[config.mk]
export PLATFORM = asap7
export DESIGN_NAME = nbit_step_counter
export DESIGN_NICKNAME = d
export VERILOG_FILES = /design/src/rtl/nbit_step_counter.sv
export SDC_FILE = /design/constraint.sdc
export NUM_CORES = 1
export LEC_CHECK = 0
export BUFFER_PORTS_ARGS = -buffer_cell BUFx2_ASAP7_75t_R
export CORE_MARGIN = 0.5
export CORE_UTILIZATION = 40
export CORNER = TC
export CTS_CLUSTER_SIZE = 8
export DETAILED_ROUTE_END_ITERATION = 8
export PLACE_DENSITY = 0.7
export REMOVE_ABC_BUFFERS = 1
export SKIP_LAST_GASP = 1
export SYNTH_ARGS = -nofsm -noshare
export SYNTH_HDL_FRONTEND = slang
export SYNTH_SLANG_ARGS = --single-unit
[constraint.sdc]
# times in ps, capacitances in fF
create_clock -name clk -period 1010 [get_ports clk]
set_input_delay 303 -clock clk [delete_from_list [all_inputs] [get_ports clk]]
set_output_delay 303 -clock clk [all_outputs]
set_load 2 [all_outputs]
[src/rtl/nbit_step_counter.sv]
// Parameterised up/down step counter with modular-wrap or saturate-at-limit
// stepping. It runs IDLE -> RUN -> DONE and every output is registered.
module nbit_step_counter #(
  parameter int SIZE = 8
) (
  input  logic            clk,
  input  logic            rst_n,
  input  logic            start,
  input  logic            abort,
  input  logic            en,
  input  logic            up,
  input  logic            sat,
  input  logic [SIZE-1:0] init_val,
  input  logic [SIZE-1:0] step,
  input  logic [SIZE-1:0] limit,
  output logic [SIZE-1:0] count,
  output logic            busy,
  output logic            done,
  output logic            wrap
);

  typedef enum logic [1:0] {IDLE, RUN, DONE} state_t;
  state_t state;

  // One carry bit above SIZE: it is the carry-out on add and the borrow on subtract.
  logic [SIZE:0] sum, diff, res;
  logic          sat_hit, step_zero;

  assign sum       = {1'b0, count} + {1'b0, step};
  assign diff      = {1'b0, count} - {1'b0, step};
  assign res       = up ? sum : diff;
  assign step_zero = (step == '0);
  // A borrow means the exact difference is negative, so it is already below limit.
  assign sat_hit   = up ? (sum >= {1'b0, limit})
                        : (diff[SIZE] || (diff[SIZE-1:0] <= limit));

  always_ff @(posedge clk) begin
    if (!rst_n) begin
      state <= IDLE;
      count <= '0;
      busy  <= 1'b0;
      done  <= 1'b0;
      wrap  <= 1'b0;
    end else begin
      done <= 1'b0;
      wrap <= 1'b0;
      case (state)
        IDLE: begin
          if (start) begin
            count <= init_val;
            state <= RUN;
            busy  <= 1'b1;
          end
        end
        RUN: begin
          if (abort) begin
            state <= IDLE;
            busy  <= 1'b0;
          end else if (en) begin
            if (!sat) begin
              count <= res[SIZE-1:0];
              wrap  <= res[SIZE];
              if (res[SIZE-1:0] == limit) begin
                state <= DONE;
                busy  <= 1'b0;
                done  <= 1'b1;
              end
            end else if (step_zero) begin
              // A zero step never moves the count, so it can only finish already at limit.
              if (count == limit) begin
                state <= DONE;
                busy  <= 1'b0;
                done  <= 1'b1;
              end
            end else if (sat_hit) begin
              count <= limit;
              state <= DONE;
              busy  <= 1'b0;
              done  <= 1'b1;
            end else begin
              count <= res[SIZE-1:0];
            end
          end
        end
        DONE: begin
          state <= IDLE;
        end
        default: begin
          state <= IDLE;
          busy  <= 1'b0;
        end
      endcase
    end
  end

endmodule
==> out/qor.yml, run 1 <==
power:
  power_frac_comb_pct: 70.4
  leakagePower_nw: 28.3
  p_switching_mw: 0.0416
  seq_power_share_pct: 20.7
  max-vdd-ir-drop_v: 0.000609
  clockPowerShare_pct: 8.9
  p_int_mw: 0.0592
  power_mw: 0.101
  power.density_nw_per_um2: 2650
  switching_share_pct: 41.3
cts:
  cts_tree: "built"
  ctsHoldBuffers: 0
  ctsResizeCount: 0
  postCtsSetupRepairBufs: 0
  insertion_delay_ps: 42
  cts.sinks: 13
  root_buffer: "BUFx2"
  htree_levels: 1
  clk_path_buf_depth: 2
  clk_pin_slew_ps: 24
  cts_made_buffers: 3
layout:
  antenna_cells: 0
  synthToLayoutAreaGrowth_pct: 11.6
  fillCellCount: 468
  final_cell_mix: "BUFx2 (45), INVx1 (30), AO21x1 (25)"
  layout_commonest_cell: "BUFx2"
  post_route_cells_drive_above_1_share_pct: 51.7
  fin_nets: 352
worst_setup_path:
  cp_cell_sequence: "BUFx2, INVx1, OA211x2, OR4x1, AO22x2, MAJx3, MAJx2, FAx1, XOR2x2, OR2x2, OA21x2, AO211x2, AOI21x1, AO221x1, AND4x2"
  cp-end-kind: "register"
  cp.depth: 15
  worstPathMaxFanout: 9
  worstPathRequired_ps: 1040
  crit_start: "step[1]"
  crit_type: "primary input to register"
  regToRegStartpoint: "count[3]"
  cpMaxStageDelayCell: "FAx1"
  cpPeakStageDelay_ps: 70
  critPathBufInv: 2
  reg2reg_depth: 13
  critical-path-top-delay-family: "compound AO/OA/AOI/OAI gates"
  critPathArrivalTime_ps: 826
  start_kind: "primary input"
floorplan:
  core_area_um2: 84.3
  die_w_um: 10.2
  die_height_um: 10.2
  die-area_um2: 105
  core.rowCount: 34
  start_util_pct: 40.6
  ios: 42
placed_design:
  numPortBuffers: 41
  hpwlAfterDp_um: 606
  gp_congestion: 0.599
sta:
  clock-skew-final_ps: 3.05
  worst_pin_slew_ps: 133
  fin_crit_ps: 796
  setup_viol: 0
  slew_viol_final: 0
  setup_tns_ps: 0
  slew_headroom_pct: 58.6
  clock.fmax_mhz: 1260
  rsz0062_at_grt: "no"
  hold_viol: 0
  fin_crit_sh_pct: 78.8
grt:
  track_usage_pct: 8.71
  grt_max_degree: 14
  grt_remaining_overflow: 0
  grt_pass1_wl_mm: 1.14
  grt_pass1_vias: 2459
outcome:
  outcome: "complete, no violations"
synthesis:
  yosys_register_bits: 13
  yosysTopAreaCell: "DFFHQNx1"
  synthArstFlopShare_pct: 0
  synth_cell_types: 47
  ys_warn_count: 1
  synth_top_area_share_pct: 11.1
  synthCells: 284
  syn_area_um2: 34.2
  synthTopCellsByArea: "DFFHQNx1 (11%), XNOR2x2 (9.4%), XOR2x2 (8.4%)"
  yosysSeqAreaShare_pct: 11.1
  avgSynthCellArea_um2: 0.120
  synth_ff_type: "DFFHQNx1"
routing:
  antenna_left: 0
  drcViolationCount: 0
  first_iter_violations: 63
  routed_via_density: 6.85
  wl_um: 704
  wl_per_cell_um: 1.83
  num_vias: 2638
  drtPass1Iterations: 4
hold_path:
  hp-start: "busy"
  hp-class: "register to register"
  hold-path-cell-count: 3
flow_run:
  drv_cap: 0
==> logic make-up (layout without fill, tap and decap cells) <==
| kind of cell | after synthesis | after routing | synth area share, % |
|---|---|---|---|
| adders and majority gates | 13 | 13 | 5.67 |
| xor gates and xnor gates | 43 | 43 | 20.4 |
| AOI/OAI and AO/OA | 90 | 90 | 32.9 |
| DFF | 13 | 13 | 11.1 |
| and+or+nand+nor | 79 | 79 | 21.4 |
| buffers and inverters | 46 | 79 | 8.53 |
==> power by group through the flow <==
stage	clock (mW)	sequential (mW)	combinational [mW]
global route	0.00968	0.0210	0.0741
floorplan	0	0.0207	0.0606
CTS	0.00910	0.0209	0.0712
global placement	0	0.0214	0.0707
finish	0.00899	0.0208	0.0711
detailed placement	0	0.0215	0.0710
==> synth_stat cells, drive strengths merged, types with 3 or more instances <==
| cell type | number |
|---|---|
| AND3 | 3 |
| NOR2 | 11 |
| AOI22 | 5 |
| AO211 | 4 |
| INV | 34 |
| OA211 | 9 |
| OR2 | 10 |
| AND4 | 6 |
| OR3 | 9 |
| OA21 | 12 |
| BUF | 12 |
| FA | 3 |
| DFFHQN | 13 |
| XNOR2 | 25 |
| AOI21 | 10 |
| OA221 | 3 |
| AO221 | 7 |
| OR4 | 6 |
| AND2 | 17 |
| AO22 | 4 |
| XOR2 | 18 |
| AO21 | 25 |
| MAJ | 10 |
| NAND2 | 14 |
==> sequential cells by signal (all words and copies together), names as in the netlist <==
signal	cells
wrap	1
state	2
busy	1
count	8
done	1
==> worst paths after layout <==
path	endpoint	slack, ps
worst max-delay path	count[1]	214
worst min-delay path	busy	92
worst max register to register	count[1]	398
worst min register to register	busy	92
==> metal layers <==
layer | global-route usage, % | up-vias | wire (µm) | share of wire [%]
M1 | - | 1052 | - | -
M2 | 19.7 | 1423 | 283 | 40
M3 | 18.5 | 128 | 357 | 51
M4 | 1.89 | 35 | 45 | 6.4
M5 | 1.58 | 0 | 17 | 2.4
M6 | 0 | 0 | 0 | 0
M7 | 0 | - | 0 | 0
==> through the flow <==
step                      instances  hold slack [ps]  setup slack, ps  instance area, µm²  util (%)
final                           385             91.9              214                38.1      45.3
after detailed placement        381             91.2              168                37.8      44.9
after floorplan                 272             87.7              230                32.9         -
after global routing            385             94.5              203                38.1      45.3
after CTS                       385             92.5              219                38.1      45.3
after global placement          381             90.8              173                37.8      44.9
==> layout make-up <==
class,instances,area (µm²),area share [%]
Tap cell,68,1.98,5.20
Sequential cell,13,3.79,9.94
Inverter,34,1.60,4.20
Clock buffer,4,0.292,0.765
Multi-Input combinational cell,225,27.5,72.1
Timing Repair Buffer,41,2.99,7.84
==> worst reg2reg max path: stages, from the launching register on <==
cell and delay (ps):
DFFHQNx1 102, XOR2x2 57, OR4x1 40, AO22x2 30, MAJx3 33, MAJx2 30
FAx1 70, XOR2x2 42, OR2x2 23, OA21x2 25, AO211x2 37, AOI21x1 41
AO221x1 39, AND4x2 34
(Power assumes the default switching activity.)
==> inputs of run 2 (changes only) <==
==> constraint.sdc (replaced) <==
# times in ps, capacitances in fF
create_clock -name clk -period 785 [get_ports clk]
set_input_delay 235.5 -clock clk [delete_from_list [all_inputs] [get_ports clk]]
set_output_delay 235.5 -clock clk [all_outputs]
set_load 2 [all_outputs]
==> out/qor.yml, run 2 (synthesis gave the netlist of run 1 again) <==
routing:
  wl_per_cell_um: 1.85  # +1.4%
  first_iter_violations: 45  # -29%
  drtPass1Iterations: 4  # unchanged
  antenna_left: 0  # unchanged
  routed_via_density: 6.84  # -0.20%
  wl_um: 721  # +2.4%
  num_vias: 2660  # +0.83%
  drcViolationCount: 0  # unchanged
power:
  p_switching_mw: 0.0540  # +30%
  power.density_nw_per_um2: 3400  # +28%
  seq_power_share_pct: 19.8  # -0.9 points
  clockPowerShare_pct: 8.8  # about the same
  power_frac_comb_pct: 71.4  # +1.0 points
  leakagePower_nw: 28.8  # +1.6%
  switching_share_pct: 41.3  # +0.051 points
  max-vdd-ir-drop_v: 0.000756  # +24%
  power_mw: 0.131  # +30%
  p_int_mw: 0.0767  # +29%
layout:
  post_route_cells_drive_above_1_share_pct: 52.3  # +0.60 points
  final_util_pct: 45.7  # +0.42 points
  fin_nets: 356  # +1.1%
  largestRegisters: "count: 8 flops, state: 2 flops"
  synthToLayoutAreaGrowth_pct: 12.6
  final_cell_mix: "BUFx2 (45), INVx1 (30), AO21x1 (25)"
  fillCellCount: 475  # +1.5%
  largest_reg_flops: 8  # unchanged
  largest-register: "count"
  layout_commonest_cell: "BUFx2"
  antenna_cells: 0  # unchanged
  seq_area_um2: 3.79  # unchanged
  multi_input_area_um2: 27.5  # unchanged
cts:
  root_buffer: "BUFx2"
  cts.sinks: 13  # unchanged
  cts_made_buffers: 3  # unchanged
  htree_levels: 1  # unchanged
  insertion_delay_ps: 42  # about the same
  cts_tree: "built"
  postCtsSetupRepairBufs: 0  # unchanged
  clk_path_buf_depth: 2  # unchanged
  ctsResizeCount: 0  # unchanged
  ctsHoldBuffers: 0  # unchanged
  clk_pin_slew_ps: 23  # about the same
sta:
  fin_hold_ws_ps: 90.5  # -1.39 ps
  rsz0062_at_grt: "no"
  fin_crit_ps: 714
  slew_viol_final: 0  # unchanged
  fin_crit_sh_pct: 90.9
  worst_pin_slew_ps: 105  # -27.2 ps
  setup_viol: 0  # unchanged
  clock.fmax_mhz: 1400
  clock-skew-final_ps: 3.29  # +0.237 ps
  setup_tns_ps: 0  # unchanged
  worst_slack_ps: 71.2  # -143 ps
  hold_viol: 0  # unchanged
  slew_headroom_pct: 67.0  # +8.5 points
floorplan:
  die_height_um: 10.2  # unchanged
  die-area_um2: 105  # unchanged
  core_area_um2: 84.3  # unchanged
  die_w_um: 10.2  # unchanged
  start_util_pct: 40.6  # unchanged
  core.rowCount: 34  # unchanged
  ios: 42  # unchanged
worst_setup_path:
  cp-end-kind: "register"
  worstPathMaxFanout: 9  # unchanged
  worstPathRequired_ps: 816  # -224 ps
  crit_type: "primary input to register"
  critPathArrivalTime_ps: 744  # -81 ps
  rr_endpoint: "count[1]"
  regToRegStartpoint: "count[2]"
  r2r_slack_ps: 186  # -212 ps
  reg2reg_depth: 13  # unchanged
  start_kind: "primary input"
grt:
  grt_max_degree: 14  # unchanged
  grt_pass1_vias: 2439  # -0.81%
  track_usage_pct: 8.68  # -0.030 points
  grt_pass1_wl_mm: 1.14  # -0.70%
  grt_remaining_overflow: 0  # unchanged
placed_design:
  hpwlAfterDp_um: 613  # +1.0%
  numPortBuffers: 41  # unchanged
  place_ws_ps: 24.7  # -143 ps
  gp_congestion: 0.604  # +0.89%
flow_run:
  drv_cap: 0  # unchanged
hold_path:
  hp-class: "register to register"
  hold_end: "busy"
  hold-path-cell-count: 3  # unchanged
  hp-start: "busy"
outcome:
  outcome: "complete, no violations"
[run 2: worst max-delay path by stage]
stage          cells after the start  slack [ps]     from  endpoint
2_1_floorplan                     14          72  step[1]  count[1]
3_3_place_gp                      15          31  step[2]  count[1]
3_5_place_dp                      15          25  step[2]  count[4]
4_1_cts                           15          75  step[2]  count[4]
5_1_grt                           15          64  step[0]  count[1]
6_report                          15          71  step[0]  count[1]
[run 2: stage by stage]
stage                     std cells  area, µm²
after CTS                       389       38.5
after global routing            389       38.5
after global placement          385       38.2
after detailed placement        385       38.2
after floorplan                 272       32.9
final                           389       38.5
[run 2: power groups by stage]
stage | logic, mW | registers, mW | clock network (mW)
2_1_floorplan | 0.0779 | 0.0267 | 0
3_3_place_gp | 0.0924 | 0.0267 | 0
3_5_place_dp | 0.0928 | 0.0267 | 0
4_1_cts | 0.0930 | 0.0259 | 0.0116
5_1_grt | 0.0967 | 0.0262 | 0.0123
6_report | 0.0933 | 0.0259 | 0.0115
[run 2: layout make-up]
cell class | instances | share of cell area [%]
multi-input cells | 225 | 71.4
flip-flops and latches | 13 | 9.85
repair buffers | 45 | 8.67
well taps | 68 | 5.15
inverters | 34 | 4.17
clock buffers | 4 | 0.758
[run 2: critical path: stages]
cell     delay [ps]
BUFx2            22
INVx1            10
OA222x2          33
OR4x1            38
AO22x2           30
MAJx3            33
MAJx2            30
FAx1             70
XOR2x2           42
OR2x2            23
OA21x2           25
AO211x2          37
AOI21x1          41
AO221x1          38
AND4x2           34
[run 2: layer usage]
layer,up-vias,wire length (µm),track usage (%)
M1,1061,-,-
M2,1444,297,20.5
M3,129,361,18.2
M4,26,50,1.77
M5,0,12,1.17
M6,0,0,0
M7,-,0,0
==> inputs of run 3 (changes only) <==
--- a/config.mk
+++ b/config.mk
@@ -5,13 +5,14 @@
 export SDC_FILE = /design/constraint.sdc
 export NUM_CORES = 1
 export LEC_CHECK = 0
+export ABC_AREA = 1
 export BUFFER_PORTS_ARGS = -buffer_cell BUFx2_ASAP7_75t_R
 export CORE_MARGIN = 0.5
 export CORE_UTILIZATION = 40
 export CORNER = TC
 export CTS_CLUSTER_SIZE = 8
 export DETAILED_ROUTE_END_ITERATION = 8
-export PLACE_DENSITY = 0.7
+export PLACE_DENSITY = 0.69
 export REMOVE_ABC_BUFFERS = 1
 export SKIP_LAST_GASP = 1
 export SYNTH_ARGS = -nofsm -noshare
==> out/qor.yml, run 3 <==
worst_setup_path:
  critPathArrivalTime_ps: 689  # -55 ps
  reg2reg_depth: 17  # +4
  crit_start: "step[2]"
  r2r_slack_ps: 251  # +65 ps
  cp-end-kind: "register"
  worstPathRequired_ps: 815  # about the same
  worstPathMaxFanout: 9  # unchanged
  crit_type: "primary input to register"
  regToRegStartpoint: "count[2]"
  critPathCapture: "count[7]"
  rr_endpoint: "count[7]"
  start_kind: "primary input"
synthesis:
  yosysTopAreaCell: "AOI21x1"
  synthTopCellsByArea: "AOI21x1 (17%), NAND2x1 (9.8%), XOR2x2 (9.6%)"
  syn_area_um2: 41.9  # +23%
  synth_top_area_share_pct: 17.3  # +6.2 points
  synthCells: 390  # +37%
  ys_warn_count: 1  # unchanged
  avgSynthCellArea_um2: 0.107  # -11%
  synth_cell_types: 35  # -26%
  yosysSeqAreaShare_pct: 9.05  # -2.0 points
  yosys_register_bits: 13  # unchanged
  synthArstFlopShare_pct: 0  # unchanged
  synth_common_cells: "INVx1 (63), AOI21x1 (62), NAND2x1 (47)"
  synth_ff_type: "DFFHQNx1"
  synth.most_common_cell: "INVx1"
routing:
  antenna_left: 0  # unchanged
  num_vias: 3072  # +15%
  wl_per_cell_um: 1.60  # -14%
  routed_via_density: 6.19  # -9.4%
  drtPass1Iterations: 3  # -1
  first_iter_violations: 26  # -42%
  wl_um: 793  # +10%
  drcViolationCount: 0  # unchanged
grt:
  m3_usage_pct: 17.3  # -0.91 points
  grt_pass1_vias: 2949  # +21%
  grt_remaining_overflow: 0  # unchanged
  use_m2_pct: 19.3  # -1.2 points
  track_usage_pct: 8.00  # -0.67 points
  grt_pass1_wl_mm: 1.32  # +16%
  m4_usage_pct: 1.39  # -0.37 points
  grt_max_degree: 18  # +4
  grt.busiest_layer: "M2"
cts:
  clk_path_buf_depth: 2  # unchanged
  root_buffer: "BUFx2"
  postCtsSetupRepairBufs: 0  # unchanged
  htree_levels: 1  # unchanged
  ctsResizeCount: 0  # unchanged
  clk_pin_slew_ps: 25  # +2 ps
  cts.sinks: 13  # unchanged
  ctsHoldBuffers: 0  # unchanged
  insertion_delay_ps: 42  # about the same
  cts_made_buffers: 3  # unchanged
  cts_tree: "built"
placed_design:
  placed_cells: 492  # +28%
  numPortBuffers: 41  # unchanged
  detailed_place.area_um2: 45.5  # +19%
  gp_congestion: 0.555  # -8.2%
  hpwlAfterDp_um: 710  # +16%
sta:
  fin_hold_ws_ps: 72.4  # -18.2 ps
  fin_crit_sh_pct: 84.0  # -7.0 points
  worst_pin_slew_ps: 126  # +20.2 ps
  slew_headroom_pct: 60.7  # -6.3 points
  setup_tns_ps: 0  # unchanged
  clock-skew-final_ps: 3.09  # -0.200 ps
  hold_viol: 0  # unchanged
  clock.fmax_mhz: 1520  # +8.3%
  rsz0062_at_grt: "no"
  slew_viol_final: 0  # unchanged
  setup_viol: 0  # unchanged
  fin_crit_ps: 659  # -54.7 ps
layout:
  largest_reg_flops: 8  # unchanged
  stdcell_area_um2: 45.8  # +19%
  synthToLayoutAreaGrowth_pct: 9.19
  final_cell_mix: "INVx1 (63), AOI21x1 (62), NAND2x1 (47)"
  fin_nets: 457  # +28%
  post_route_cells_drive_above_1_share_pct: 27.7  # -25 points
  fillCellCount: 570  # +20%
  largest-register: "count"
  largestRegisters: "count: 8 flops, state: 2 flops"
  fin_cells: 496  # +28%
  antenna_cells: 0  # unchanged
  layout_commonest_cell: "INVx1"
outcome:
  outcome: "complete, no violations"
floorplan:
  core.rowCount: 37  # +8.8%
  start_util_pct: 41.3  # +0.75 points
  die_height_um: 11.2  # +9.7%
  core_area_um2: 101  # +20%
  die_w_um: 11.2  # +9.7%
  ios: 42  # unchanged
  die-area_um2: 126  # +20%
power:
  max-vdd-ir-drop_v: 0.00101  # +33%
  power_mw: 0.143  # +9.1%
  leakagePower_nw: 32.6  # +13%
  power.density_nw_per_um2: 3120  # -8.2%
flow_run:
  drv_cap: 0  # unchanged
hold_path:
  hp-class: "register to register"
-- run 3: changes by cell type after synthesis, sizes merged, moves of 21 or more --
cell / change
OAI21: +29
INV: +34
NOR2: +36
AOI21: +52
NAND2: +38
XNOR2: -21
-- run 3: layout make-up --
class,count,area [µm²],area share [%]
inverters,68,3.11,6.79
repair buffers,42,3.08,6.72
clock buffers,4,0.292,0.637
flip-flops and latches,13,3.79,8.29
multi-input cells,295,33.3,72.8
well taps,74,2.16,4.72
-- run 3: cells by family after synthesis --
family	after synthesis	synth area share (%)
compound gates	121	32.7
xor+xnor	30	11.5
fa+ha+maj	9	3.34
buf+inv	82	11.4
flops	13	9.05
simple gates	135	31.9
-- run 3: report_power, final --
| group | total (mW) | switching (mW) | leakage, nW | internal (mW) |
|---|---|---|---|---|
| Clock | 0.0118 | 0.00658 | 0.273 | 0.00518 |
| Combinational | 0.105 | 0.0631 | 29.4 | 0.0420 |
| Sequential | 0.0256 | 0.00405 | 2.93 | 0.0216 |
| Total | 0.143 | 0.0738 | 32.6 | 0.0688 |
-- run 3: metal layers --
metal  wire (µm)  vias to the layer above
M5            11                        0
M7             0                        -
M6             0                        0
M1             -                     1308
M2           331                     1643
M4            40                       22
M3           410                       99
-- run 3: worst max-delay path, cell delays in order --
cell	delay [ps]
BUFx2	25
INVx1	26
NOR2x1	24
AOI21x1	31
OAI21x1	17
AO221x1	34
OAI21x1	12
FAx1	44
BUFx3	29
AO21x1	22
AO21x1	23
AO21x1	24
OAI21x1	15
OAI21x1	20
NOR2x2	36
INVx6	21
AOI21x1	17
NAND2x1	13
AOI21x1	12
-- run 3: stage by stage --
stage               setup slack (ps)  util [%]
CTS                              131      45.1
floorplan                        107         -
global route                     112      45.1
finish                           126      45.1
global placement                88.5      44.8
detailed placement              80.2      44.8
-- run 3: how the worst min path moves through the flow --
stage	start	end	slack, ps	cells after the start
after detailed placement	busy	busy	71	3
final	busy	busy	72	3
after global routing	busy	busy	77	3
after floorplan	busy	busy	76	3
after global placement	busy	busy	69	3
after CTS	busy	busy	72	3
